<file path="config.mk">
export PLATFORM = asap7
export DESIGN_NAME = prog_address_decoder
export DESIGN_NICKNAME = d
export VERILOG_FILES = /design/src/rtl/prog_address_decoder.sv
export SDC_FILE = /design/constraint.sdc
export NUM_CORES = 2
export LEC_CHECK = 0
export ABC_CLOCK_PERIOD_IN_PS = 4240
export BUFFER_PORTS_ARGS = -buffer_cell BUFx4_ASAP7_75t_R
export CAP_MARGIN = 30
export CORE_UTILIZATION = 55
export CORNER = BC
export CTS_CLUSTER_DIAMETER = 10
export DETAILED_ROUTE_END_ITERATION = 8
export GPL_ROUTABILITY_DRIVEN = 1
export MAX_ROUTING_LAYER = M5
export PLACE_DENSITY = 0.74
export SYNTH_ARGS = -nofsm -noshare
export SYNTH_HDL_FRONTEND = slang
export SYNTH_SLANG_ARGS = --single-unit
</file>
<file path="constraint.sdc">
# times in ps, capacitances in fF
create_clock -name Clock -period 4240 [get_ports Clock]
set_input_delay 0 -clock Clock [delete_from_list [all_inputs] [get_ports Clock]]
set_output_delay 0 -clock Clock [all_outputs]
set_load 1 [all_outputs]
</file>
<file path="src/rtl/prog_address_decoder.sv">
// Programmable bus address decoder with a register-mapped window table.
// It also provides a device-acknowledge timeout and a sticky bus-fault record.
module prog_address_decoder #(
  parameter int NUM_WINDOWS = 8,
  parameter int ADDR_WIDTH = 32,
  parameter int TIMEOUT_CYCLES = 255,
  parameter logic [ADDR_WIDTH-1:0] CFG_BASE = 'h0050_F000
) (
  input  logic                   Clock,
  input  logic                   Reset_H,
  input  logic [ADDR_WIDTH-1:0]  Address,
  input  logic                   AS_L,
  input  logic                   WE_L,
  input  logic [15:0]            DataIn,
  output logic [15:0]            DataOut,
  input  logic [NUM_WINDOWS-1:0] DevAck_H,
  output logic [NUM_WINDOWS-1:0] Select_H,
  output logic                   Dtack_L,
  output logic                   Berr_L,
  output logic                   Fault_H
);

  // state    | meaning
  // IDLE     | waiting for a fresh strobe (one seen high since reset)
  // DECODE   | latched address decoded; config access performed here
  // WAIT_ACK | window selected, counting toward timeout
  // ACK      | Dtack_L asserted until strobe released
  // FAULT    | Berr_L asserted until strobe released
  typedef enum logic [2:0] {IDLE, DECODE, WAIT_ACK, ACK, FAULT} stateType;

  localparam logic [15:0] TIMEOUT_LIM = 16'(TIMEOUT_CYCLES);

  stateType state, stateNext;

  logic                   armed;
  logic [ADDR_WIDTH-1:0]  addrLatch;
  logic                   weLatch;
  logic [31:0]            base [NUM_WINDOWS];
  logic [31:0]            mask [NUM_WINDOWS];
  logic [NUM_WINDOWS-1:0] enable;
  logic [NUM_WINDOWS-1:0] hitVec;
  logic [NUM_WINDOWS-1:0] selReg;
  logic                   hitFound;
  logic [15:0]            cnt;
  logic [15:0]            cntInc;
  logic [15:0]            rdData;
  logic [15:0]            cfgRead;
  logic [31:0]            faultAddr;
  logic [31:0]            addr32;
  logic                   faultFlag;
  logic                   cfgHit;
  logic                   cfgWrite;
  logic [7:0]             wordIdx;
  logic [4:0]             winIdx;
  logic [1:0]             fieldIdx;

  assign addr32   = 32'(addrLatch);
  assign cfgHit   = (addrLatch[ADDR_WIDTH-1:9] == CFG_BASE[ADDR_WIDTH-1:9]);
  assign wordIdx  = addrLatch[8:1];
  assign winIdx   = wordIdx[6:2];
  assign fieldIdx = wordIdx[1:0];
  assign cntInc   = cnt + 16'd1;
  assign cfgWrite = (state == DECODE) && !AS_L && cfgHit && !weLatch;

  // Lowest enabled matching window wins, so hitVec is at most one-hot.
  always_comb begin
    hitVec   = '0;
    hitFound = 1'b0;
    for (int i = 0; i < NUM_WINDOWS; i++) begin
      if (!hitFound && enable[i] && (((addr32 ^ base[i]) & mask[i]) == 32'h0)) begin
        hitVec[i] = 1'b1;
        hitFound  = 1'b1;
      end
    end
  end

  always_comb begin
    cfgRead = '0;
    if (!wordIdx[7]) begin
      for (int i = 0; i < NUM_WINDOWS; i++) begin
        if (winIdx == 5'(i)) begin
          case (fieldIdx)
            2'd0: cfgRead = base[i][31:16];
            2'd1: cfgRead = base[i][15:0];
            2'd2: cfgRead = mask[i][31:16];
            default: cfgRead = mask[i][15:0];
          endcase
        end
      end
    end else begin
      case (wordIdx[6:0])
        7'h00: cfgRead = 16'(enable);
        7'h01: cfgRead = {15'b0, faultFlag};
        7'h02: cfgRead = faultAddr[31:16];
        7'h03: cfgRead = faultAddr[15:0];
        default: cfgRead = '0;
      endcase
    end
  end

  always_ff @(posedge Clock or posedge Reset_H) begin
    if (Reset_H) state <= IDLE;
    else         state <= stateNext;
  end

  always_comb begin
    stateNext = state;
    case (state)
      IDLE:     if (armed && !AS_L) stateNext = DECODE;
      DECODE: begin
        if (AS_L)             stateNext = IDLE;
        else if (cfgHit)      stateNext = ACK;
        else if (|hitVec)     stateNext = WAIT_ACK;
        else                  stateNext = FAULT;
      end
      WAIT_ACK: begin
        if (AS_L)                          stateNext = IDLE;
        else if (|(DevAck_H & selReg))     stateNext = ACK;
        else if (cntInc == TIMEOUT_LIM)    stateNext = FAULT;
      end
      ACK, FAULT: if (AS_L) stateNext = IDLE;
      default:  stateNext = IDLE;
    endcase
  end

  // armed blocks a strobe that was already low across reset from starting a cycle.
  always_ff @(posedge Clock or posedge Reset_H) begin
    if (Reset_H) begin
      armed     <= 1'b0;
      addrLatch <= '0;
      weLatch   <= 1'b1;
      selReg    <= '0;
      cnt       <= '0;
      rdData    <= '0;
      faultFlag <= 1'b0;
      faultAddr <= '0;
    end else begin
      if (AS_L) armed <= 1'b1;
      if (state == IDLE && stateNext == DECODE) begin
        addrLatch <= Address;
        weLatch   <= WE_L;
      end
      if (state == DECODE && stateNext == WAIT_ACK)       selReg <= hitVec;
      else if (stateNext == IDLE || stateNext == FAULT)   selReg <= '0;
      if (state == DECODE)                                cnt <= '0;
      else if (state == WAIT_ACK && stateNext == WAIT_ACK) cnt <= cntInc;
      if (state == DECODE && stateNext == ACK)            rdData <= weLatch ? cfgRead : 16'h0;
      else if (stateNext == IDLE)                         rdData <= '0;
      if (stateNext == FAULT && state != FAULT) begin
        faultFlag <= 1'b1;
        faultAddr <= addr32;
      end else if (cfgWrite && wordIdx == 8'h81 && DataIn[0]) begin
        faultFlag <= 1'b0;
      end
    end
  end

  // Window 0 comes out of reset mapping the boot ROM at 0000_0000-0000_7FFF.
  always_ff @(posedge Clock or posedge Reset_H) begin
    if (Reset_H) begin
      for (int i = 0; i < NUM_WINDOWS; i++) begin
        base[i] <= '0;
        mask[i] <= (i == 0) ? 32'hFFFF_8000 : 32'h0;
      end
      enable    <= '0;
      enable[0] <= 1'b1;
    end else if (cfgWrite) begin
      if (!wordIdx[7]) begin
        for (int i = 0; i < NUM_WINDOWS; i++) begin
          if (winIdx == 5'(i)) begin
            case (fieldIdx)
              2'd0: base[i][31:16] <= DataIn;
              2'd1: base[i][15:0]  <= DataIn;
              2'd2: mask[i][31:16] <= DataIn;
              default: mask[i][15:0] <= DataIn;
            endcase
          end
        end
      end else if (wordIdx[6:0] == 7'h00) begin
        enable <= DataIn[NUM_WINDOWS-1:0];
      end
    end
  end

  assign Select_H = selReg;
  assign Dtack_L  = (state != ACK);
  assign Berr_L   = (state != FAULT);
  assign DataOut  = rdData;
  assign Fault_H  = faultFlag;

endmodule

</file>
==> impl_metrics.toml <==
[synth]
synthXorXnorAreaFrac = 0.07657
synth-seq-area-share = 0.4350
synth-compound-area-share = 0.2793
synth_cells = 3806
syn-cell-area_um2 = 549.0
ys_async_sr_fraction = 1.000
synth_top_cell_by_area = "DFFASRHQNx1"
synth-simple-area-share = 0.1392
synth_top_area_share = 0.4350
yosysUniqueCellTypes = 43
synth_warnings = 1
ys_ff_latch = 630
synth_comb_area_leader = "compound AO/OA/AOI/OAI gates"
synth_fa_ha_area_frac = 0
synth_area_leaders = "DFFASRHQNx1, OA21x2, NAND2x1"
synth_ff_type = "DFFASRHQNx1"
synth_area_per_cell_um2 = 0.1442
synth.most_common_cell = "OA21x2"
ys_top_cells_by_count = "OA21x2, DFFASRHQNx1, NAND2x1, AO21x1, INVx1"

[finish]
regArea_um2 = 238.8
nNetsFinal = 4583
syn_to_final_growth_pct = 11.26
fill_cells = 5112
drive_gt1_frac = 0.3639
multiInputGateArea_um2 = 271.8
fin_util = 0.6184
antenna_cells = 0
stdcell_area_um2 = 610.8
fin_cells = 4842

[pwr]
ir_drop_mv = 0.8038
power.internal_w = 0.0004597
power.clock.fraction = 0.238
combPwrFrac = 0.481
total_power_w = 0.0007695
switching_share = 0.4022
p_per_area_nw_per_um2 = 1260
leakage_nw = 375.7
p_switching_w = 0.0003095
seq_power_share = 0.280

[clock_network]
cts-htree-levels = 2
numCtsBuffers = 37
path_clk_slew_ps = 15
cts-root-buf = "BUFx8"
cts_setup_buffers = 0
cts_tree = "built"
clock_latency_ps = 80
clockBufferDepth = 3
clock_sinks = 630

[setup_path]
critPathMaxStageDelay_ps = 112
end_kind = "flop"
reg2reg_from = "addr32[2]"
start_kind = "flop"
critPathMaxFanout = 111
crit_chain = "BUFx6f -> BUFx6f -> XNOR2x2 -> OAI22x1 -> OR4x1 -> OR4x1 -> OR3x1 -> AND5x1 -> AO32x1 -> NAND2x2 -> OAI21x1"
crit_path_start = "addr32[2]"
path_delay_family = "simple AND/OR/NAND/NOR gates"
path_depth = 11
crit_slowest_cell = "NAND2x2"
crit_arrival_ps = 752
rr_worst_depth = 11
cp.required_ps = 4305
cp_num_buf_inv = 2
worstSetupPathType = "flop to flop"

[die]
row_count = 116
start_util = 0.5558
dieWidth_um = 33.59
dieHeight_um = 33.59
pin_count = 87
die_area_um2 = 1128
core_area_um2 = 987.7

[drt]
drt.antenna.violating_nets = 0
wl_um = 16410
drt-vias-per-instance = 8.674
vias = 42001
firstDrtPassIters = 4
wl_per_cell_um = 3.388
drt_iter0_drc = 1365
drc_errors = 0

[sta]
setup_violations = 0
finalCritPeriodShare = 0.1620
fin_skew_ps = 10.42
fmax_mhz = 1456
tns_ps = 0
grt_setup_unrepaired = "no"
worst_slew_pin_slew_ps = 286.8
maxSlewHeadroom = 0.1036
drv_slew = 0
period_minus_slack_ps = 687.0
hold_violations = 0

[placed_design]
postPlaceCellArea_um2 = 576.0
dp_hpwl_um = 10120
place_inst = 4537
gp_congestion = 0.7139
io_buffers = 86

[min_path]
hp-start = "DataIn[2]"
min_path_cells = 4
holdCritPathClass = "input port to flop"

[status]
status = "finished clean"

[global_route]
grt_max_degree = 120
track_usage = 0.2227
first_global_vias = 33967
overflow = 0
grt_pass1_wl_um = 23080

[flow_run]
drv_cap = 0
==> worst paths after layout <==
check | slack (ps) | endpoint
setup / recovery | 3553 | Fault_H
min in group asynchronous | 11 | DataOut[14]
setup reg to reg | 3553 | Fault_H
max in group asynchronous | 3981 | mask[184]
hold / removal | 6 | mask[178]
hold reg to reg | 40 | Select_H[2]
==> cell families after synthesis <==
logic type                Yosys count
xor gates and xnor gates          262
buffers and inverters             628
DFF                               630
and+or+nand+nor                   848
AOI/OAI and AO/OA                1437
other                               1
==> registers in the layout, indices dropped and copies added (netlist names), 8 cells and up <==
name and count:
faultAddr 32, mask 256, addr32 32, base 256, DataOut 16, enable 8
cnt 16, Select_H 8
==> through the flow <==
step                      setup slack [ps]  hold WS [ps]
after detailed placement              3562         15.60
final                                 3553         5.918
after floorplan                       2599         1.675
after CTS                             3550        0.3714
after global placement                3566         21.73
after global routing                  3555         4.306
==> layout make-up <==
cell class | count | area share
clock buffer | 56 | 0.02356
multi-input combinational | 2547 | 0.4450
tap | 291 | 0.01389
sequential | 630 | 0.3910
timing repair buffer | 379 | 0.05719
clock inverter | 11 | 0.002769
inverter | 298 | 0.02144
tie | 630 | 0.04512
==> power groups by stage <==
stage / combinational, W / sequential (W) / clock (W)
floorplan: 0.000304 / 0.000208 / 0
global placement: 0.000343 / 0.000220 / 0
detailed placement: 0.000345 / 0.000219 / 0
CTS: 0.000358 / 0.000216 / 0.000182
global route: 0.000376 / 0.000215 / 0.000188
finish: 0.000370 / 0.000216 / 0.000183
==> worst min-delay path, delay by kind of cell <==
| family | cells | cell delay, ps |
|---|---|---|
| buffers and inverters | 3 | 59 |
| AOI/OAI and AO/OA | 1 | 29 |
==> cells in the final DEF (no fill, tap or decap), types with 57 or more instances in the layout <==
master	n
OA21x2	638
DFFASRHQNx1	630
TIEHIx1	630
NAND2x1	565
AO21x1	330
INVx1	295
BUFx2	239
OA211x2	222
XOR2x2	152
XNOR2x2	109
BUFx4	86
AO22x1	62
OAI22x1	59
OR4x1	57
==> what timing repair did <==
| item | 4_1_cts | 5_1_grt |
|---|---|---|
| hold buffers | 231 | 1 |
| hold endpoints to repair | 734 | 1 |
| resized for setup | 0 | 0 |
==> layer usage <==
layer,wire length (µm),GRT usage,up-vias
M5,257,0.01667,0
M6,0,-,0
M3,8093,0.3499,4120
M7,0,-,-
M1,-,-,13787
M4,2839,0.04228,235
M2,5217,0.4290,23859
(Power assumes the default switching activity.)
